Note: the PDK is modified. The flow below ran on ASAP7 with modified .lib files, in which the cells' delays, pin capacitances and power were randomly rescaled. The results are therefore not those of the original ASAP7. The other PDK files (.lef, .gds, wire RC) are unchanged.

--- src/rtl/paddle_move.sv ---
// Two-player paddle controller: synchronized, debounced buttons step each paddle centre on a
// periodic movement tick, clamped to [Y_MIN, Y_MAX]. Define PADDLE_AI_EN to drive the right paddle from ballY.
module paddle_move #(
  parameter int unsigned DEBOUNCE_CYCLES = 250000,
  parameter int unsigned MOVE_DIV        = 100000,
  parameter int unsigned STEP            = 4,
  parameter int unsigned Y_MIN           = 95,
  parameter int unsigned Y_MAX           = 455,
  parameter int unsigned Y_START         = 275
) (
  input  logic       clk,
  input  logic       reset,
  input  logic       btnUpL,
  input  logic       btnDnL,
  input  logic       btnUpR,
  input  logic       btnDnR,
`ifdef PADDLE_AI_EN
  input  logic [9:0] ballY,
`endif
  output logic [9:0] yposLeft,
  output logic [9:0] yposRight
);

  localparam int unsigned NB   = 4;
  localparam int unsigned DB_W = (DEBOUNCE_CYCLES > 1) ? $clog2(DEBOUNCE_CYCLES) : 1;
  localparam int unsigned TK_W = (MOVE_DIV > 1) ? $clog2(MOVE_DIV) : 1;

  typedef enum logic [1:0] {DIR_IDLE, DIR_UP, DIR_DOWN} dir_e;

  logic [NB-1:0]   btn_raw;
  logic [NB-1:0]   sync1_q, sync2_q;
  logic [NB-1:0]   db_q;
  logic [DB_W-1:0] db_cnt_q [NB];
  logic [TK_W-1:0] tick_cnt_q;
  logic            tick_c;
  logic            req_up_r, req_dn_r;
  dir_e            dir_l_q, dir_r_q;
  logic [9:0]      y_l_q, y_r_q, y_l_d, y_r_d;

  // bit order: {DnR, UpR, DnL, UpL}
  assign btn_raw = {btnDnR, btnUpR, btnDnL, btnUpL};

  // Two-flop synchronizer for the asynchronous buttons
  always_ff @(posedge clk) begin
    if (reset) begin
      sync1_q <= '0;
      sync2_q <= '0;
    end else begin
      sync1_q <= btn_raw;
      sync2_q <= sync1_q;
    end
  end

  // Per-button debounce: accept a change only after it has persisted long enough
  always_ff @(posedge clk) begin
    if (reset) begin
      db_q <= '0;
      for (int i = 0; i < NB; i++) db_cnt_q[i] <= '0;
    end else begin
      for (int i = 0; i < NB; i++) begin
        if (sync2_q[i] == db_q[i]) begin
          db_cnt_q[i] <= '0;
        end else if (db_cnt_q[i] == DB_W'(DEBOUNCE_CYCLES - 1)) begin
          db_q[i]     <= sync2_q[i];
          db_cnt_q[i] <= '0;
        end else begin
          db_cnt_q[i] <= db_cnt_q[i] + DB_W'(1);
        end
      end
    end
  end

  // Free-running movement tick
  assign tick_c = (tick_cnt_q == TK_W'(MOVE_DIV - 1));

  always_ff @(posedge clk) begin
    if (reset)       tick_cnt_q <= '0;
    else if (tick_c) tick_cnt_q <= '0;
    else             tick_cnt_q <= tick_cnt_q + TK_W'(1);
  end

`ifdef PADDLE_AI_EN
  assign req_up_r = (ballY < y_r_q);
  assign req_dn_r = (ballY > y_r_q);
`else
  assign req_up_r = db_q[2];
  assign req_dn_r = db_q[3];
`endif

  function automatic dir_e decide(input logic up, input logic dn);
    dir_e d;
    d = DIR_IDLE;
    if (up && !dn)      d = DIR_UP;
    else if (dn && !up) d = DIR_DOWN;
    return d;
  endfunction

  // Clamped step at 11 bits so the subtraction can never wrap
  function automatic logic [9:0] next_y(input logic [9:0] y, input dir_e d);
    logic [10:0] y_ext, r;
    y_ext = {1'b0, y};
    r     = y_ext;
    case (d)
      DIR_UP:   r = (y_ext < 11'(Y_MIN) + 11'(STEP)) ? 11'(Y_MIN) : y_ext - 11'(STEP);
      DIR_DOWN: r = (y_ext + 11'(STEP) > 11'(Y_MAX)) ? 11'(Y_MAX) : y_ext + 11'(STEP);
      default:  r = y_ext;
    endcase
    return r[9:0];
  endfunction

  always_comb begin
    y_l_d = y_l_q;
    y_r_d = y_r_q;
    if (tick_c) begin
      y_l_d = next_y(y_l_q, dir_l_q);
      y_r_d = next_y(y_r_q, dir_r_q);
    end
  end

  // Direction FSMs and paddle position registers
  always_ff @(posedge clk) begin
    if (reset) begin
      dir_l_q <= DIR_IDLE;
      dir_r_q <= DIR_IDLE;
      y_l_q   <= 10'(Y_START);
      y_r_q   <= 10'(Y_START);
    end else begin
      dir_l_q <= decide(db_q[0], db_q[1]);
      dir_r_q <= decide(req_up_r, req_dn_r);
      y_l_q   <= y_l_d;
      y_r_q   <= y_r_d;
    end
  end

  assign yposLeft  = y_l_q;
  assign yposRight = y_r_q;

endmodule
--- config.mk ---
export PLATFORM = asap7
export DESIGN_NAME = paddle_move
export DESIGN_NICKNAME = d
export VERILOG_FILES = /design/src/rtl/paddle_move.sv
export SDC_FILE = /design/constraint.sdc
export NUM_CORES = 1
export LEC_CHECK = 0
export BC_NLDM_LIB_FILES = /design/modified/asap7sc7p5t_AO_RVT_FF_nldm_211120.lib /design/modified/asap7sc7p5t_INVBUF_RVT_FF_nldm_220122.lib /design/modified/asap7sc7p5t_OA_RVT_FF_nldm_211120.lib /design/modified/asap7sc7p5t_SIMPLE_RVT_FF_nldm_211120.lib /design/modified/asap7sc7p5t_SEQ_RVT_FF_nldm_220123.lib
export BUFFER_PORTS_ARGS = -buffer_cell BUFx2_ASAP7_75t_R
export CORE_MARGIN = 1.5
export CORE_UTILIZATION = 65
export CORNER = BC
export CTS_BUF_LIST = BUFx8_ASAP7_75t_R
export DETAILED_ROUTE_END_ITERATION = 8
export PLACE_DENSITY = 0.94
export SLEW_MARGIN = 20
export SYNTH_ARGS = -nofsm -noshare
export SYNTH_HDL_FRONTEND = slang
export SYNTH_SLANG_ARGS = --single-unit
--- constraint.sdc ---
# times in ps, capacitances in fF
create_clock -name clk -period 680 [get_ports clk]
set_input_delay 68 -clock clk [delete_from_list [all_inputs] [get_ports clk]]
set_output_delay 68 -clock clk [all_outputs]
set_load 1 [all_outputs]
--- asap7_excerpts/config.mk ---
# Excerpt of asap7/config.mk
# A value set with ?= is a default, which the design's own settings replace.
export DONT_USE_CELLS          = *x1p*_ASAP7* *xp*_ASAP7*
export DONT_USE_CELLS          += SDF* ICG*
export IO_PLACER_H             ?= M4
export IO_PLACER_V             ?= M5
export MIN_ROUTING_LAYER       ?= M2
export MIN_CLK_ROUTING_LAYER   ?= M4
export MAX_ROUTING_LAYER       ?= M7
--- asap7_excerpts/tech.lef ---
# Excerpt of asap7/lef/asap7_tech_1x_201209.lef
LAYER M1
  TYPE ROUTING ;
  DIRECTION VERTICAL ;
  PITCH 0.036 ;
  WIDTH 0.018 ;
END M1
LAYER M2
  TYPE ROUTING ;
  DIRECTION HORIZONTAL ;
  WIDTH 0.018 ;
  PITCH 0.045 0.036 ;
END M2
LAYER M3
  TYPE ROUTING ;
  DIRECTION VERTICAL ;
  PITCH 0.036 ;
  WIDTH 0.018 ;
END M3
LAYER M4
  TYPE ROUTING ;
  DIRECTION HORIZONTAL ;
  PITCH 0.048 ;
  WIDTH 0.024 ;
END M4
LAYER M5
  TYPE ROUTING ;
  DIRECTION VERTICAL ;
  PITCH 0.048 ;
  WIDTH 0.024 ;
END M5
LAYER M6
  TYPE ROUTING ;
  DIRECTION HORIZONTAL ;
  PITCH 0.064 ;
  WIDTH 0.032 ;
END M6
LAYER M7
  TYPE ROUTING ;
  DIRECTION VERTICAL ;
  PITCH 0.064 ;
  WIDTH 0.032 ;
  TYPE ROUTING ;
  DIRECTION VERTICAL ;
END M7
# Excerpt of asap7/lef/asap7sc7p5t_28_R_1x_220121a.lef
SITE asap7sc7p5t
  CLASS CORE ;
  SIZE 0.054 BY 0.270 ;
END asap7sc7p5t
--- asap7_excerpts/setRC.tcl ---
# Excerpt of asap7/setRC.tcl
# Resistance in kohm and capacitance in fF, per um of wire. Final timing uses extracted values instead.
set_layer_rc -layer M2 -resistance 4.62311E-02 -capacitance 1.84542E-01
set_layer_rc -layer M3 -resistance 3.63251E-02 -capacitance 1.53955E-01
set_layer_rc -layer M4 -resistance 2.03083E-02 -capacitance 1.89434E-01
set_layer_rc -layer M5 -resistance 1.93005E-02 -capacitance 1.71593E-01
set_layer_rc -layer M6 -resistance 1.18619E-02 -capacitance 1.76146E-01
set_layer_rc -layer M7 -resistance 1.25311E-02 -capacitance 1.47030E-01
set_wire_rc -signal -resistance 3.23151E-02 -capacitance 1.73323E-01
set_wire_rc -clock -resistance 5.13971E-02 -capacitance 1.44549E-01
--- asap7_excerpts/modified/cells.lib ---
/* modified .lib (not the original values) */
/* An excerpt, not the whole library; the values are the modified ones that the flow read. It holds,
   for a selection of cell families, the type with the most instances after synthesis of run 1. Some
   cells of the worst setup path after synthesis of run 1 are included. Delay tables are given for
   some arcs of that path, cut to the rows and columns near its slews and loads. Further tables are
   examples, with their first few index points only. Units and nominal conditions, the same in each
   file, are given once. Other cells, attributes and tables are omitted. */
/* /design/modified/asap7sc7p5t_AO_RVT_FF_nldm_211120.lib (modified) */
library (asap7sc7p5t_AO_RVT_FF_nldm_211120) {
  delay_model : table_lookup;
  capacitive_load_unit (1,ff);
  leakage_power_unit : "1pW";
  time_unit : "1ps";
  voltage_unit : "1V";
  nom_voltage : 0.77;
  lu_table_template (delay_template_7x7_x1) {
    variable_1 : input_net_transition;
    variable_2 : total_output_net_capacitance;
  }
  cell (AO21x1_ASAP7_75t_R) {
    area : 0.08748;
    leakage_power () {
      value : 57.4106;
    }
    pin (Y) {
      direction : output;
      function : "(A1 * A2) + (B)";
      timing () {
        related_pin : "A1";
        timing_sense : positive_unate;
        timing_type : combinational;
        cell_rise (delay_template_7x7_x1) {
          index_1 ("5, 10");
          index_2 ("0.72, 1.44, 2.88");
          values ( \
            "11.9363, 14.1383, 18.0824", \
            "12.7862, 14.9918, 18.9307" \
          );
        }
      }
    }
    pin (A1) {
      direction : input;
      capacitance : 0.861811;
    }
    pin (A2) {
      direction : input;
      capacitance : 0.8815;
    }
    pin (B) {
      direction : input;
      capacitance : 0.881904;
    }
  }
}
/* /design/modified/asap7sc7p5t_INVBUF_RVT_FF_nldm_220122.lib (modified) */
library (asap7sc7p5t_INVBUF_RVT_FF_nldm_211120) {
  lu_table_template (delay_template_7x7_x1) {
    variable_1 : input_net_transition;
    variable_2 : total_output_net_capacitance;
  }
  cell (BUFx2_ASAP7_75t_R) {
    area : 0.0729;
    leakage_power () {
      value : 41.7497;
    }
    pin (Y) {
      direction : output;
      function : "A";
    }
    pin (A) {
      direction : input;
      capacitance : 0.82517;
    }
  }
  cell (BUFx6f_ASAP7_75t_R) {
    area : 0.1458;
    pin (Y) {
      direction : output;
      function : "A";
      timing () {
        related_pin : "A";
        timing_sense : positive_unate;
        timing_type : combinational;
        cell_fall (delay_template_7x7_x1) {
          index_1 ("20, 40, 80");
          index_2 ("5.76, 11.52, 23.04");
          values ( \
            "16.8188, 19.3394, 23.8493", \
            "21.0087, 23.6462, 28.2534", \
            "26.908, 29.7445, 34.5129" \
          );
        }
      }
    }
    pin (A) {
      direction : input;
      capacitance : 1.90642;
    }
  }
  cell (INVx1_ASAP7_75t_R) {
    area : 0.04374;
    leakage_power () {
      value : 30.9854;
    }
    pin (Y) {
      direction : output;
      function : "!A";
      timing () {
        related_pin : "A";
        timing_sense : negative_unate;
        timing_type : combinational;
        cell_rise (delay_template_7x7_x1) {
          index_1 ("5, 10");
          index_2 ("0.72, 1.44");
          values ( \
            "5.81731, 8.02926", \
            "7.47277, 9.91282" \
          );
        }
      }
    }
    pin (A) {
      direction : input;
      capacitance : 0.642693;
    }
  }
}
/* /design/modified/asap7sc7p5t_OA_RVT_FF_nldm_211120.lib (modified) */
library (asap7sc7p5t_OA_RVT_FF_nldm_211120) {
  lu_table_template (delay_template_7x7_x1) {
    variable_1 : input_net_transition;
    variable_2 : total_output_net_capacitance;
  }
  cell (OAI21x1_ASAP7_75t_R) {
    area : 0.11664;
    leakage_power () {
      value : 44.8716;
    }
    pin (Y) {
      direction : output;
      function : "(!A1 * !A2) + (!B)";
      timing () {
        related_pin : "A1";
        timing_sense : negative_unate;
        timing_type : combinational;
        cell_rise (delay_template_7x7_x1) {
          index_1 ("5, 10, 20");
          index_2 ("0.72, 1.44");
          values ( \
            "9.53012, 11.925", \
            "11.4119, 13.7692", \
            "14.5524, 17.4681" \
          );
        }
      }
    }
    pin (A1) {
      direction : input;
      capacitance : 1.67293;
    }
    pin (A2) {
      direction : input;
      capacitance : 1.45654;
    }
    pin (B) {
      direction : input;
      capacitance : 1.8615;
    }
  }
}
/* /design/modified/asap7sc7p5t_SIMPLE_RVT_FF_nldm_211120.lib (modified) */
library (asap7sc7p5t_SIMPLE_RVT_FF_nldm_250407) {
  lu_table_template (delay_template_7x7) {
    variable_1 : input_net_transition;
    variable_2 : total_output_net_capacitance;
  }
  power_lut_template (power_template_7x7) {
    variable_1 : input_transition_time;
    variable_2 : total_output_net_capacitance;
  }
  cell (AND3x1_ASAP7_75t_R) {
    area : 0.08748;
    cell_leakage_power : 29.017;
    leakage_power () {
      value : 29.017;
    }
    pin (Y) {
      direction : output;
      function : "(A * B * C)";
      timing () {
        related_pin : "A";
        timing_sense : positive_unate;
        timing_type : combinational;
        cell_rise (delay_template_7x7) {
          index_1 ("5, 10");
          index_2 ("0.72, 1.44");
          values ( \
            "14.912, 17.3356", \
            "16.1008, 18.5109" \
          );
        }
      }
      internal_power () {
        related_pin : "C";
        rise_power (power_template_7x7) {
          index_1 ("5, 10");
          index_2 ("0.72, 1.44, 2.88");
          values ( \
            "0.369367, 0.379398, 0.391503", \
            "0.358476, 0.368399, 0.380541" \
          );
        }
      }
    }
    pin (A) {
      direction : input;
      capacitance : 0.914651;
    }
    pin (B) {
      direction : input;
      capacitance : 0.857426;
    }
    pin (C) {
      direction : input;
      capacitance : 0.903584;
    }
  }
  cell (NAND2x1_ASAP7_75t_R) {
    area : 0.08748;
    cell_leakage_power : 39.4323;
    leakage_power () {
      value : 39.4323;
    }
    pin (Y) {
      direction : output;
      function : "(!A) + (!B)";
      internal_power () {
        related_pin : "B";
        rise_power (power_template_7x7) {
          index_1 ("5, 10, 20");
          index_2 ("0.72, 1.44, 2.88");
          values ( \
            "0.225323, 0.246351, 0.265591", \
            "0.205508, 0.223752, 0.244972", \
            "0.198503, 0.209417, 0.224059" \
          );
        }
      }
    }
    pin (A) {
      direction : input;
      capacitance : 1.17609;
    }
    pin (B) {
      direction : input;
      capacitance : 1.1778;
    }
  }
  cell (NAND3x1_ASAP7_75t_R) {
    area : 0.16038;
    pin (Y) {
      direction : output;
      function : "(!A) + (!B) + (!C)";
      timing () {
        related_pin : "A";
        timing_sense : negative_unate;
        timing_type : combinational;
        cell_rise (delay_template_7x7) {
          index_1 ("10, 20");
          index_2 ("0.72, 1.44, 2.88");
          values ( \
            "9.34002, 11.5927, 15.9614", \
            "11.9753, 14.8376, 19.484" \
          );
        }
      }
    }
    pin (A) {
      direction : input;
      capacitance : 1.54854;
    }
    pin (B) {
      direction : input;
      capacitance : 1.50634;
    }
    pin (C) {
      direction : input;
      capacitance : 1.45342;
    }
  }
  cell (NOR2x1_ASAP7_75t_R) {
    area : 0.08748;
    cell_leakage_power : 24.7714;
    leakage_power () {
      value : 24.7714;
    }
    pin (Y) {
      direction : output;
      function : "(!A * !B)";
      timing () {
        related_pin : "A";
        timing_sense : negative_unate;
        timing_type : combinational;
        cell_rise (delay_template_7x7) {
          index_1 ("5, 10");
          index_2 ("0.72, 1.44, 2.88");
          values ( \
            "8.58054, 10.9695, 15.642", \
            "10.1218, 12.587, 17.2829" \
          );
        }
      }
    }
    pin (A) {
      direction : input;
      capacitance : 1.08944;
    }
    pin (B) {
      direction : input;
      capacitance : 1.10419;
    }
  }
  cell (OR3x1_ASAP7_75t_R) {
    area : 0.08748;
    cell_leakage_power : 36.4034;
    leakage_power () {
      value : 36.4034;
    }
    pin (Y) {
      direction : output;
      function : "(A) + (B) + (C)";
    }
    pin (A) {
      direction : input;
      capacitance : 0.92171;
    }
    pin (B) {
      direction : input;
      capacitance : 0.864594;
    }
    pin (C) {
      direction : input;
      capacitance : 0.911238;
    }
  }
  cell (OR4x2_ASAP7_75t_R) {
    area : 0.11664;
    pin (Y) {
      direction : output;
      function : "(A) + (B) + (C) + (D)";
      timing () {
        related_pin : "D";
        timing_sense : positive_unate;
        timing_type : combinational;
        cell_fall (delay_template_7x7) {
          index_1 ("10, 20, 40");
          index_2 ("1.44, 2.88, 5.76");
          values ( \
            "43.7555, 48.1804, 55.2547", \
            "45.7353, 50.158, 57.2373", \
            "49.2919, 53.7127, 60.7989" \
          );
        }
      }
    }
    pin (A) {
      direction : input;
      capacitance : 0.926304;
    }
    pin (B) {
      direction : input;
      capacitance : 0.865698;
    }
    pin (C) {
      direction : input;
      capacitance : 0.862473;
    }
    pin (D) {
      direction : input;
      capacitance : 0.887898;
    }
  }
  cell (XOR2x2_ASAP7_75t_R) {
    area : 0.16038;
    cell_leakage_power : 77.2828;
    leakage_power () {
      value : 77.2828;
    }
    pin (Y) {
      direction : output;
      function : "(A * !B) + (!A * B)";
      timing () {
        related_pin : "A";
        timing_sense : non_unate;
        timing_type : combinational;
        cell_rise (delay_template_7x7) {
          index_1 ("5, 10, 20");
          index_2 ("1.44, 2.88");
          values ( \
            "21.1238, 23.4879", \
            "22.4656, 24.8335", \
            "24.7992, 27.1691" \
          );
        }
      }
    }
    pin (A) {
      direction : input;
      capacitance : 1.0257;
    }
    pin (B) {
      direction : input;
      capacitance : 1.11419;
    }
  }
}
/* /design/modified/asap7sc7p5t_SEQ_RVT_FF_nldm_220123.lib (modified) */
library (asap7sc7p5t_SEQ_RVT_FF_nldm_220123) {
  lu_table_template (delay_template_7x7) {
    variable_1 : input_net_transition;
    variable_2 : total_output_net_capacitance;
  }
  power_lut_template (passive_power_template_7x1) {
    variable_1 : input_transition_time;
  }
  cell (DFFHQNx1_ASAP7_75t_R) {
    area : 0.2916;
    leakage_power () {
      value : 82.8839;
    }
    pin (QN) {
      direction : output;
      function : "IQN";
      timing () {
        related_pin : "CLK";
        timing_sense : non_unate;
        timing_type : rising_edge;
        cell_fall (delay_template_7x7) {
          index_1 ("5, 10");
          index_2 ("2.88, 5.76, 11.52");
          values ( \
            "36.162, 43.8702, 56.7267", \
            "37.4926, 45.2, 58.0437" \
          );
        }
      }
    }
    pin (CLK) {
      direction : input;
      capacitance : 0.605532;
      internal_power () {
        when : "(!D * !QN)";
        fall_power (passive_power_template_7x1) {
          index_1 ("5, 10");
          values ( \
            "0.781034, 0.774729" \
          );
        }
      }
    }
    pin (D) {
      direction : input;
      capacitance : 0.720766;
    }
    ff (IQN,IQNN) {
      clocked_on : "CLK";
      next_state : "!D";
    }
  }
}
Results with the modified .lib:
; Word-level counts from Yosys, hierarchy flattened
; Memories as Yosys holds them, arrays and structs flattened.
; Cells that the tools add are included.
[word_totals]
ff_bits = 53
latch_bits = 0
ramBits = 72
rom_bits = 0
inputBits = 6
out_inout_bits = 20
elab_cells = 143
n_memories = 1
[memory_table]
columns = name, words, width, rd, rd_clocked_by_memory_dff, wr, line_no
row1 = db_cnt_q, 4, 18, 4, 0, 4, 33  ; logic [DB_W-1:0] db_cnt_q [NB];
[op_classes]
addsub = 9
n_mul = 0
n_div = 0
magnitude_cmp = 4
n_eq_ne = 13
shifts = 0
muxes = 68
bitwise_logic = 16
n_reduce_logical = 19
[op_table]
columns = op, count
row1 = two-way mux 18 bit, 12
row2 = adder 18 x 1 -> 18 bit (second input constant), 4
row3 = == test 18 bit (second input constant), 4
row4 = two-way mux 1 bit, 48
row5 = two-way mux 10 bit, 4
row6 = one-hot mux 10 bit (2 select lines), 2
row7 = adder 10 x 3 -> 11 bit (second input constant), 2
row8 = greater-than comparator 11 x 9 -> 1 bit (second input constant), 2
row9 = less-than comparator 10 x 7 -> 1 bit (second input constant), 2
row10 = subtractor 10 x 3 -> 10 bit (second input constant), 2
row11 = adder 17 x 1 -> 17 bit (second input constant), 1
row12 = == test 17 bit (second input constant), 1
row13 = OR 1 bit, 12
row14 = AND reduction 2 bit, 6
row15 = OR reduction 2 bit, 3
row16 = == test 1 bit, 4
row17 = == test 2 x 1 -> 1 bit (second input constant), 2
row18 = == test 2 bit (second input constant), 2
row19 = logical AND 1 bit, 4
row20 = logical NOT 1 bit, 4
row21 = two-way mux 2 bit, 2
row22 = NOT 1 bit, 4
row23 = nonzero test 2 bit, 2

; Longest topological paths before layout
; Gate-level depths: netlist of run 1.
; An unclocked memory read counts as a cell.
[depth]
ltp_word = 8
mapped_depth = 7
depth_no_buf = 5

; Least setup slack after synthesis of run 1
; Ideal clock, no wire load.
[synth_path]
path_type = register to register
startpoint = register tick_cnt_q[0]
endpoint = register y_l_q[7], in the netlist yposLeft[7]
setup_ps = 12.0
t_arrival_ps = 288.3
t_required_ps = 668.0
path_slack_ps = 379.7
stages_incl_launch_ff = 7
path_buffers = 1
period_less_slack_ps = 300.3
cell_sequence = DFFHQNx1 > OR5x2 > OR4x2 > OR4x2 > BUFx6f > OR4x1 > NAND3x1
[synth_via]
elab_chain_cells = 2
[synth_rtl]
columns = element, line_no
row1 = "start, declared", 34  ; logic [TK_W-1:0] tick_cnt_q;
row2 = "start signal, assigned", 79  ; else tick_cnt_q <= tick_cnt_q + TK_W'(1);
row3 = == test 17 bit, 74  ; assign tick_c = (tick_cnt_q == TK_W'(MOVE_DIV - 1));
row4 = AND reduction 2 bit (no line), -
row5 = "end signal, assigned", 125  ; y_l_q <= 10'(Y_START);
row6 = "end signal, assigned", 130  ; y_l_q <= y_l_d;
row7 = "end, declared", 38  ; logic [9:0] y_l_q, y_r_q, y_l_d, y_r_d;
; Every way passes these cells.
; A chain may end at the register's enable or synchronous reset.

; Final worst setup path of run 1
; Ends and elaborated chain as after synthesis.

; The excerpt's cells in the synthesized netlist of run 1
[synth_cell_usage]
columns = cell_type, count, area_um2
row1 = DFFHQNx1, 123, 35.867
row2 = AND3x1, 87, 7.611
row3 = NAND2x1, 73, 6.386
row4 = INVx1, 62, 2.712
row5 = OR3x1, 40, 3.499
row6 = XOR2x2, 20, 3.208
row7 = BUFx2, 20, 1.458
row8 = OAI21x1, 17, 1.983
row9 = AO21x1, 13, 1.137
row10 = NOR2x1, 10, 0.875
row11 = OR4x2, 7, 0.816
row12 = NAND3x1, 5, 0.802
row13 = BUFx6f, 1, 0.146
row14 = other types (23), 179, 19.537
row15 = all cells, 657, 86.037

; Worst setup path after synthesis of run 1, arc by arc
; Ideal clock, no wire load.
[synth_path_start]
path_type = register to register
launch_clock_arrival_ps = 0.0
[synth_arcs]
columns = cell_type, arc, edge_in_out, input_slew_ps, load_fF, arc_delay_ps, out_arrival_ps
row1 = DFFHQNx1, CLK to QN, rise to fall, 0.0, 5.19, 41.0, 41.0
row2 = OR5x2, D to Y, fall to fall, 30.9, 6.63, 71.8, 112.8
row3 = OR4x2, D to Y, fall to fall, 37.6, 3.49, 54.8, 167.6
row4 = OR4x2, C to Y, fall to fall, 23.9, 2.76, 50.6, 218.1
row5 = BUFx6f, A to Y, fall to fall, 21.2, 9.58, 18.8, 236.9
row6 = OR4x1, C to Y, fall to fall, 11.0, 1.55, 39.6, 276.5
row7 = NAND3x1, A to Y, fall to rise, 19.5, 0.72, 11.8, 288.3
[synth_path_end]
t_arrival_ps = 288.3
t_required_ps = 668.0
path_slack_ps = 379.7

Results with the modified .lib:
==> results of run 1 <==
==> area by class of cell <==
class                           count  area share
Multi-Input combinational cell    450       0.495
Sequential cell                   123       0.388
Clock buffer                       17      0.0322
Inverter                           62      0.0293
Tap cell                           84      0.0265
Timing Repair Buffer               25      0.0197
Clock inverter                     13     0.00993
==> cells in the final DEF, fill, tap and decap left out, drive strengths merged <==
cell type,count
XOR2,20
XNOR2,9
OR4,34
AOI22,1
AO32,5
AO221,3
AOI21,5
NOR2,10
OR3,42
NAND2,73
NOR3,2
OR5,15
OA21,10
OA33,1
OR2,29
AO211,2
BUF,42
DFFHQN,123
AND3,88
INV,75
AND5,4
AOI211,4
AND2,32
OA211,14
OAI21,17
NAND3,5
AND4,12
AO21,13
==> logic make-up after synthesis <==
| group | Yosys count |
|---|---|
| xor gates and xnor gates | 29 |
| buffers and inverters | 84 |
| AOI/OAI and AO/OA | 75 |
| and+or+nand+nor | 346 |
| DFF | 123 |
==> worst min-delay path by stage <==
stage	start	to	cells past startpoint
5_1_grt	btnDnL	sync1_q[1]	2
3_5_place_dp	sync1_q[1]	sync2_q[1]	1
4_1_cts	sync1_q[1]	sync2_q[1]	1
6_report	sync1_q[1]	sync2_q[1]	1
3_3_place_gp	sync1_q[1]	sync2_q[1]	1
2_1_floorplan	sync1_q[0]	sync2_q[0]	1
==> sequential cells by signal, indices dropped and copies added (netlist names) <==
name,cells
db_cnt_q,72
db_q,4
dir_l_q,2
dir_r_q,2
sync1_q,4
sync2_q,4
tick_cnt_q,17
yposLeft,9
yposRight,9
==> layer usage <==
layer,global-route usage,up-vias,wire (microns)
M4,0.0289,44,116
M5,0.0199,2,24
M2,0.172,3117,511
M1,-,2341,-
M3,0.178,335,745
M7,0,-,0
M6,0,0,1
==> critical path: stages, from the launching register on <==
cell      delay, ps
DFFHQNx1         45
OR5x2            74
OR4x2            56
OR4x2            70
OR4x2            54
NAND3x1          15
==> per-stage QoR <==
step / utilization / instances / hold WS, ps
2_1_floorplan: - / 657 / 31.9
3_5_place_dp: 0.683 / 744 / 32.4
5_1_grt: 0.713 / 774 / 31.8
3_3_place_gp: 0.683 / 744 / 32.1
4_1_cts: 0.713 / 774 / 31.4
6_report: 0.713 / 774 / 30.8
==> power breakdown <==
part           internal (mW)  leakage (nW)  switching, mW
registers              0.294          11.0        0.00204
logic                0.00387          18.6        0.00594
clock network          0.130          1.82          0.122
total                  0.428          31.4          0.130
==> qor.yml, run 1 <==
run_status:
  status: "completed"
sta:
  period_share: 0.486
  finalHoldViolCount: 0
  slew_viol_final: 0
  fin_crit_ps: 330
  rsz0062_at_grt: "false"
  tns_ps: 0
  setup_violations: 0
  fmax_mhz: 3030
  fin_ws_ps: 350
  tightestPinTransition_ps: 210
  slew-limit-headroom: 0.342
  finalClockSkew_ps: 3.62
global_route:
  grt_overflow_total: 0
  grt_pass1_wl_mm: 2.35
  grt_max_degree: 31
  grt_pass1_vias: 5433
  track_usage: 0.0825
final_layout:
  multi_input_area_sq_um: 45.8
  area_growth_pct: 7.52
  design_area_sq_um: 92.5
  regArea_sq_um: 35.9
  fill_cells: 575
  fin_nets: 685
  num_antenna_cells: 0
  drive_gt1_frac: 0.267
cts:
  cts_tree: "built"
  postCtsHoldBufs: 0
  root_buffer: "BUFx8"
  cts_resized: 0
  cts_max_level: 4
  postCtsSetupRepairBufs: 0
  clk_pin_slew_worst_paths_ps: 11
  cts_sinks: 123
  cts_buffer_depth: 2
  clkLatencyLatePin_ps: 48
  cts_buffers: 17
logic_synthesis:
  synth.distinct_cells: 36
  yosysTopAreaCell: "DFFHQNx1"
  avgSynthCellArea_sq_um: 0.131
  ys_top_cells_by_count: "DFFHQNx1, AND3x1, NAND2x1"
  synth_compound_area_frac: 0.103
  yosys.area_share.xor_xnor: 0.0541
  synth-adder-area-share: 0
  syn_nets: 663
  yosys.area_share.simple: 0.375
  ys_warn_count: 1
  syn_inst: 657
  yosys-top-cells-area: "DFFHQNx1, AND3x1, NAND2x1, OR3x1, XOR2x2"
  yosys.cell_count.top_type: "DFFHQNx1"
  synth_ff_type: "DFFHQNx1"
  synth_seq_cells: 123
  synth_comb_area_leader: "simple AND/OR/NAND/NOR gates"
  async_reset_ff_frac: 0
  netlist.area_leader.share: 0.417
  ys_seq_area_frac: 0.417
  synth_area_sq_um: 86.0
min_path:
  hp-class: "flop to flop"
worst_setup_path:
  crit_arrival_ps: 367
  crit_type: "flop to flop"
  cp-end-kind: "flop"
  rr_endpoint: "yposLeft[7]"
  cp-endpoint: "yposLeft[7]"
  cp_max_fo: 11
  reg2reg_depth: 5
  r2r-start: "tick_cnt_q[0]"
  worstPathRequired_ps: 717
  regToRegSetupSlack_ps: 350
  cp-startpoint: "tick_cnt_q[0]"
  critPathLaunchType: "flop"
die:
  io_pins: 26
  dieArea_sq_um: 210
  num_rows: 42
  core_region_area_sq_um: 130
  fp.dieH_microns: 14.5
  initial_core_util: 0.663
  die_width_microns: 14.5
pwr:
  power_density_mw_per_mm2: 6040
  power.leakage_nw: 31.4
  irDropWorstVdd_uv: 2530
  p_total_mw: 0.558
drt:
  drcViolationCount: 0
  drtIter0Drc: 150
  num_vias: 5839
  postRouteAntennaNets: 0
  via_per_inst: 7.54
  wl_per_cell_microns: 1.81
  dr.pass1.iters: 4
  wl_mm: 1.40
placed_design:
  portBuffers: 25
  gp_congestion: 0.579
  dp_hpwl_mm: 1.01
  place_area_sq_um: 88.6
  dpl_worst_slack_ps: 335
job:
  max_cap_violations: 0
Note: power is estimated with default switching activity, not from simulation.
==> inputs of run 2 (changes only) <==
--- a/config.mk
+++ b/config.mk
@@ -8,11 +8,11 @@
 export BC_NLDM_LIB_FILES = /design/modified/asap7sc7p5t_AO_RVT_FF_nldm_211120.lib /design/modified/asap7sc7p5t_INVBUF_RVT_FF_nldm_220122.lib /design/modified/asap7sc7p5t_OA_RVT_FF_nldm_211120.lib /design/modified/asap7sc7p5t_SIMPLE_RVT_FF_nldm_211120.lib /design/modified/asap7sc7p5t_SEQ_RVT_FF_nldm_220123.lib
 export BUFFER_PORTS_ARGS = -buffer_cell BUFx2_ASAP7_75t_R
 export CORE_MARGIN = 1.5
-export CORE_UTILIZATION = 65
+export CORE_UTILIZATION = 63
 export CORNER = BC
 export CTS_BUF_LIST = BUFx8_ASAP7_75t_R
 export DETAILED_ROUTE_END_ITERATION = 8
-export PLACE_DENSITY = 0.94
+export PLACE_DENSITY = 0.92
 export SLEW_MARGIN = 20
 export SYNTH_ARGS = -nofsm -noshare
 export SYNTH_HDL_FRONTEND = slang
==> constraint.sdc (replaced) <==
# times in ps, capacitances in fF
create_clock -name clk -period 335 [get_ports clk]
set_input_delay 33.5 -clock clk [delete_from_list [all_inputs] [get_ports clk]]
set_output_delay 33.5 -clock clk [all_outputs]
set_load 1 [all_outputs]
Results with the modified .lib:
==> qor.yml, run 2 (synthesized netlist as in run 1, its figures left out) <==
min_path:
  hp-class: "input pin to flop"
sta:
  slew-limit-headroom: 0.593  # +0.251
  tightestPinTransition_ps: 130  # -80.3 ps
  rsz0062_at_grt: "false"
  finalHoldViolCount: 0  # unchanged
  setup_violations: 0  # unchanged
  period_share: 0.946  # +0.460
  slew_viol_final: 0  # unchanged
  finalClockSkew_ps: 3.18  # -0.439 ps
  tns_ps: 0  # unchanged
  fmax_mhz: 3160  # +4.2%
  fin_crit_ps: 317  # -13.3 ps
final_layout:
  area_growth_pct: 8.61
  fin_nets: 693  # +1.2%
  regArea_sq_um: 35.9  # unchanged
  final_util: 0.706  # -0.00614
  largest_register: "db_cnt_q"
  reg_top3: "db_cnt_q (72), tick_cnt_q (17)"
  layout_common_cells: "DFFHQNx1, AND3x1, NAND2x1, INVx1, OR3x1"
  final_common_cell: "DFFHQNx1"
  num_antenna_cells: 0  # unchanged
  largest_reg_flops: 72  # unchanged
  drive_gt1_frac: 0.277  # +0.0105
  multi_input_area_sq_um: 45.8  # unchanged
  fill_cells: 626  # +8.9%
cts:
  postCtsSetupRepairBufs: 0  # unchanged
  root_buffer: "BUFx8"
  postCtsHoldBufs: 4  # +4
  clkLatencyLatePin_ps: 48  # about the same
  cts_max_level: 4  # unchanged
  cts_tree: "built"
  cts_resized: 0  # unchanged
  cts_sinks: 123  # unchanged
  cts_buffers: 17  # unchanged
  clk_pin_slew_worst_paths_ps: 12  # about the same
  cts_buffer_depth: 2  # unchanged
worst_setup_path:
  critPathLaunchType: "flop"
  crit_type: "flop to flop"
  cpMostUsedCell: "OR4x2"
  crit_arrival_ps: 353  # -14 ps
  cp_max_fo: 8  # -3
  crit_path_top_delay_cell: "OR5x2"
  cp-end-kind: "flop"
  crit_family: "simple AND/OR/NAND/NOR gates"
  worstPathRequired_ps: 372  # -345 ps
  slowest_delay_ps: 74  # about the same
  cp_num_buf_inv: 0  # unchanged
  crit_path_cell_trace: "OR5x2 -> OR4x2 -> OR4x2 -> OR4x2 -> NAND3x1"
drt:
  dr.pass1.iters: 4  # unchanged
  via_per_inst: 7.49  # -0.65%
  drcViolationCount: 0  # unchanged
  wl_per_cell_microns: 1.86  # +2.8%
  wl_mm: 1.46  # +4.1%
  drtIter0Drc: 127  # -15%
  postRouteAntennaNets: 0  # unchanged
  num_vias: 5876  # +0.63%
placed_design:
  gp_congestion: 0.570  # -1.6%
  portBuffers: 25  # unchanged
  dp_hpwl_mm: 1.03  # +2.5%
die:
  io_pins: 26  # unchanged
  dieArea_sq_um: 216  # +2.5%
  num_rows: 42  # unchanged
  fp.dieH_microns: 14.7  # +1.3%
  core_region_area_sq_um: 132  # +1.9%
  initial_core_util: 0.650  # -0.0123
  die_width_microns: 14.7  # +1.3%
pwr:
  p_total_mw: 1.16  # +110%
  irDropWorstVdd_uv: 5730  # +130%
  p_int_mw: 0.878  # +110%
  combinationalPowerShare: 0.019  # about the same
  switching_share: 0.245  # +0.0119
  switchingPower_mw: 0.286  # +120%
  p_seq_frac: 0.517  # -0.014
  power.leakage_nw: 31.9  # +1.6%
  power_density_mw_per_mm2: 12500  # +110%
  clkPwrFrac: 0.464  # +0.012
global_route:
  grt_max_degree: 21  # -32%
  grt_pass1_vias: 5584  # +2.8%
  grt_overflow_total: 0  # unchanged
  grt_pass1_wl_mm: 2.44  # +3.7%
  track_usage: 0.0853  # +0.00277
run_status:
  status: "completed"
job:
  max_cap_violations: 0  # unchanged
[run 2: changes by cell type in the layout (fill, tap and decap cells not counted)]
cell | before | now
BUFx2 | 25 | 29
BUFx3 | 0 | 4
INVx4 | 2 | 6
INVx5 | 1 | 2
INVx2 | 4 | 3
INVx3 | 5 | 2
INVx6 | 0 | 1
[run 2: path summary, 6_finish.rpt]
check | start | end | slack [ps] | depth (start not counted)
worst min register to register | sync1_q[0] | sync2_q[0] | 33 | 1
worst max-delay path | tick_cnt_q[0] | yposLeft[7] | 18 | 5
worst max register to register | tick_cnt_q[0] | yposLeft[7] | 18 | 5
worst min-delay path | btnUpL | sync1_q[0] | 8 | 3
[run 2: per-layer routing]
metal  wire [microns]  global-route usage  up-vias
M1                  -                   -     2359
M2                540               0.174     3180
M3                767               0.181      288
M4                105              0.0321       47
M5                 36              0.0258        2
M6                  5                   0        0
M7                  0                   0        -
[run 2: per-stage QoR]
step | hold WS, ps | setup slack, ps | instances | instance area (sq um)
after detailed placement | 32.5 | 24.0 | 748 | 89.0
final | 8.43 | 18.2 | 784 | 93.4
after global routing | 6.29 | 14.8 | 784 | 93.4
after floorplan | 31.9 | 34.7 | 657 | 86.0
after CTS | 6.66 | 21.5 | 784 | 93.4
after global placement | 32.0 | 28.4 | 748 | 89.0
[run 2: layout make-up]
| class | instances | area share |
|---|---|---|
| clock buffers | 17 | 0.0318 |
| clock inverters | 15 | 0.0130 |
| inverters | 62 | 0.0290 |
| multi-input cells | 450 | 0.490 |
| flip-flops and latches | 123 | 0.384 |
| well taps | 84 | 0.0262 |
| repair buffers | 33 | 0.0264 |
[run 2: power groups by stage]
stage | sequential [mW] | clock, mW | combinational (mW)
after floorplan | 0.619 | 0 | 0.0188
after global placement | 0.619 | 0 | 0.0207
after CTS | 0.601 | 0.543 | 0.0222
final | 0.601 | 0.540 | 0.0222
after detailed placement | 0.619 | 0 | 0.0210
after global routing | 0.601 | 0.560 | 0.0232
[run 2: tightest hold or removal path: stages]
cell	delay, ps
BUFx2	10
BUFx2	11
AND2x2	12
==> inputs of run 3 (changes only) <==
--- a/config.mk
+++ b/config.mk
@@ -5,14 +5,15 @@
 export SDC_FILE = /design/constraint.sdc
 export NUM_CORES = 1
 export LEC_CHECK = 0
+export ABC_AREA = 1
 export BC_NLDM_LIB_FILES = /design/modified/asap7sc7p5t_AO_RVT_FF_nldm_211120.lib /design/modified/asap7sc7p5t_INVBUF_RVT_FF_nldm_220122.lib /design/modified/asap7sc7p5t_OA_RVT_FF_nldm_211120.lib /design/modified/asap7sc7p5t_SIMPLE_RVT_FF_nldm_211120.lib /design/modified/asap7sc7p5t_SEQ_RVT_FF_nldm_220123.lib
 export BUFFER_PORTS_ARGS = -buffer_cell BUFx2_ASAP7_75t_R
 export CORE_MARGIN = 1.5
-export CORE_UTILIZATION = 63
+export CORE_UTILIZATION = 64
 export CORNER = BC
 export CTS_BUF_LIST = BUFx8_ASAP7_75t_R
 export DETAILED_ROUTE_END_ITERATION = 8
-export PLACE_DENSITY = 0.92
+export PLACE_DENSITY = 0.93
 export SLEW_MARGIN = 20
 export SYNTH_ARGS = -nofsm -noshare
 export SYNTH_HDL_FRONTEND = slang
Results with the modified .lib:
==> qor.yml, run 3 <==
run_status:
  status: "completed"
drt:
  num_vias: 6162  # +4.9%
  postRouteAntennaNets: 0  # unchanged
  wl_mm: 1.44  # -1.4%
  dr.pass1.iters: 4  # unchanged
  via_per_inst: 6.79  # -9.4%
  drtIter0Drc: 163  # +28%
  wl_per_cell_microns: 1.58  # -15%
  drcViolationCount: 0  # unchanged
sta:
  finalHoldViolCount: 0  # unchanged
  finalClockSkew_ps: 3.97  # +0.785 ps
  tns_ps: 0  # unchanged
  slew_viol_final: 0  # unchanged
  fin_crit_ps: 229  # -87.8 ps
  slew-limit-headroom: 0.651  # +0.0578
  setup_violations: 0  # unchanged
  tightestPinTransition_ps: 112  # -18.5 ps
  fmax_mhz: 4370  # +38%
  period_share: 0.684  # -0.262
  rsz0062_at_grt: "false"
die:
  core_region_area_sq_um: 144  # +9.1%
  dieArea_sq_um: 230  # +6.8%
  initial_core_util: 0.658  # +0.00721
  num_rows: 44  # +4.8%
  die_width_microns: 15.2  # +3.4%
  io_pins: 26  # unchanged
  fp.dieH_microns: 15.2  # +3.4%
min_path:
  hp-class: "input pin to flop"
  worstHoldPathCells: 3  # unchanged
  hold_end: "sync1_q[1]"
  holdCritStartpoint: "btnDnL"
global_route:
  grt_max_degree: 26  # +24%
  grt_pass1_wl_mm: 2.46  # +1.1%
  grt_pass1_vias: 5944  # +6.4%
  track_usage: 0.0784  # -0.00684
  grt_overflow_total: 0  # unchanged
worst_setup_path:
  cp_max_fo: 12  # +4
  regToRegSetupSlack_ps: 106  # +88 ps
  r2r-start: "tick_cnt_q[0]"
  worstPathRequired_ps: 380  # +8 ps
  rr_endpoint: "yposRight[8]"
  cp-end-kind: "flop"
  reg2reg_depth: 7  # +2
  crit_arrival_ps: 274  # -80 ps
  crit_type: "flop to flop"
  critPathLaunchType: "flop"
pwr:
  power.leakage_nw: 37.6  # +18%
  irDropWorstVdd_uv: 3840  # -33%
  power_density_mw_per_mm2: 11500  # -7.6%
  combinationalPowerShare: 0.020  # about the same
  p_seq_frac: 0.504  # -0.013
  clkPwrFrac: 0.476  # +0.012
  p_total_mw: 1.19  # +2.4%
  p_int_mw: 0.887  # +1.0%
  switching_share: 0.255  # +0.0100
  switchingPower_mw: 0.304  # +6.6%
cts:
  cts_sinks: 123  # unchanged
  cts_buffers: 17  # unchanged
  postCtsHoldBufs: 4  # unchanged
  clkLatencyLatePin_ps: 49  # about the same
  cts_resized: 0  # unchanged
  root_buffer: "BUFx8"
  clk_pin_slew_worst_paths_ps: 12  # about the same
  cts_max_level: 4  # unchanged
  postCtsSetupRepairBufs: 0  # unchanged
  cts_tree: "built"
  cts_buffer_depth: 2  # unchanged
final_layout:
  fill_cells: 638  # +1.9%
  largest_register: "db_cnt_q"
  largest_reg_flops: 72  # unchanged
  drive_gt1_frac: 0.239  # -0.0378
  reg_top3: "db_cnt_q (72), tick_cnt_q (17)"
  fin_nets: 812  # +17%
  area_growth_pct: 9.08
  regArea_sq_um: 35.9  # unchanged
  layout_common_cells: "INVx1, DFFHQNx1, AND3x1, AO21x1, NOR2x1"
  multi_input_area_sq_um: 51.0  # +11%
  final_util: 0.717  # +0.0109
  final_common_cell: "INVx1"
  num_antenna_cells: 0  # unchanged
job:
  max_cap_violations: 0  # unchanged
logic_synthesis:
  avgSynthCellArea_sq_um: 0.123  # -5.9%
  ys_seq_area_frac: 0.378  # -0.0391
  syn_inst: 770  # +17%
  synth-adder-area-share: 0  # unchanged
  synth_seq_cells: 123  # unchanged
  yosys-top-cells-area: "DFFHQNx1, AND3x1, AO21x1, INVx1, NOR2x1"
  async_reset_ff_frac: 0  # unchanged
  ys_top_cells_by_count: "INVx1, DFFHQNx1, AND3x1"
  netlist.area_leader.share: 0.378  # -0.0391
  synth.distinct_cells: 35  # -2.8%
  synth_area_sq_um: 94.9  # +10%
  synth_ff_type: "DFFHQNx1"
  yosys.cell_count.top_type: "INVx1"
  yosys.area_share.simple: 0.323  # -0.0519
  syn_nets: 776  # +17%
  synth_comb_area_leader: "simple AND/OR/NAND/NOR gates"
  ys_warn_count: 1  # unchanged
  yosysTopAreaCell: "DFFHQNx1"
  yosys.area_share.xor_xnor: 0.0542  # +0.000157
  synth_compound_area_frac: 0.160  # +0.0567
placed_design:
  dp_hpwl_mm: 1.08  # +4.9%
  gp_congestion: 0.542  # -5.0%
  portBuffers: 25  # unchanged
run 3: cell type report:
| cell class | count | area share |
|---|---|---|
| clock buffer | 17 | 0.0287 |
| clock inverter | 15 | 0.0203 |
| inverter | 149 | 0.0663 |
| multi-input combinational | 485 | 0.492 |
| sequential | 123 | 0.346 |
| tap | 88 | 0.0248 |
| timing repair buffer | 30 | 0.0213 |
run 3: metal layers:
metal	global-route usage	routed length, microns	share of wire
M6	0	0	0
M5	0.0231	25	0.017
M2	0.168	562	0.39
M3	0.169	750	0.52
M7	0	0	0
M4	0.0177	98	0.068
run 3: how the worst max path moves through the flow:
stage / start / end / slack (ps) / depth (start not counted)
global placement: tick_cnt_q[0] / yposRight[8] / 109 / 7
floorplan: db_cnt_q[0][6] / db_cnt_q[0][17] / 140 / 8
global route: tick_cnt_q[0] / yposRight[8] / 96 / 7
CTS: tick_cnt_q[0] / yposRight[8] / 106 / 7
finish: tick_cnt_q[0] / yposRight[8] / 106 / 7
detailed placement: tick_cnt_q[0] / yposRight[8] / 103 / 7
run 3: metrics by stage:
| stage | area, sq um | worst slack [ps] | cells | hold WS (ps) |
|---|---|---|---|---|
| final | 104 | 106 | 907 | 8.65 |
| after global routing | 104 | 95.6 | 907 | 7.12 |
| after CTS | 104 | 106 | 907 | 7.41 |
| after detailed placement | 98.2 | 103 | 871 | 32.3 |
| after global placement | 98.2 | 109 | 871 | 32.0 |
| after floorplan | 94.9 | 140 | 770 | 31.9 |
run 3: logic make-up after synthesis:
logic type / after synthesis
and+or+nand+nor: 310
buffers and inverters: 162
AOI/OAI and AO/OA: 143
DFF: 123
xor gates and xnor gates: 32
run 3: power by group through the flow:
stage	Combinational (mW)	Clock (mW)	Sequential [mW]
6_report	0.0244	0.567	0.600
5_1_grt	0.0255	0.588	0.599
4_1_cts	0.0245	0.571	0.600
3_5_place_dp	0.0232	0	0.619
3_3_place_gp	0.0228	0	0.618
2_1_floorplan	0.0218	0	0.618
run 3: worst max-delay path, stage by stage (launching register included):
cell	delay, ps
DFFHQNx1	42
NOR2x2	25
AND3x4	26
AND3x4	21
NAND3x1	51
INVx1	30
AOI21x1	16
OAI21x1	10
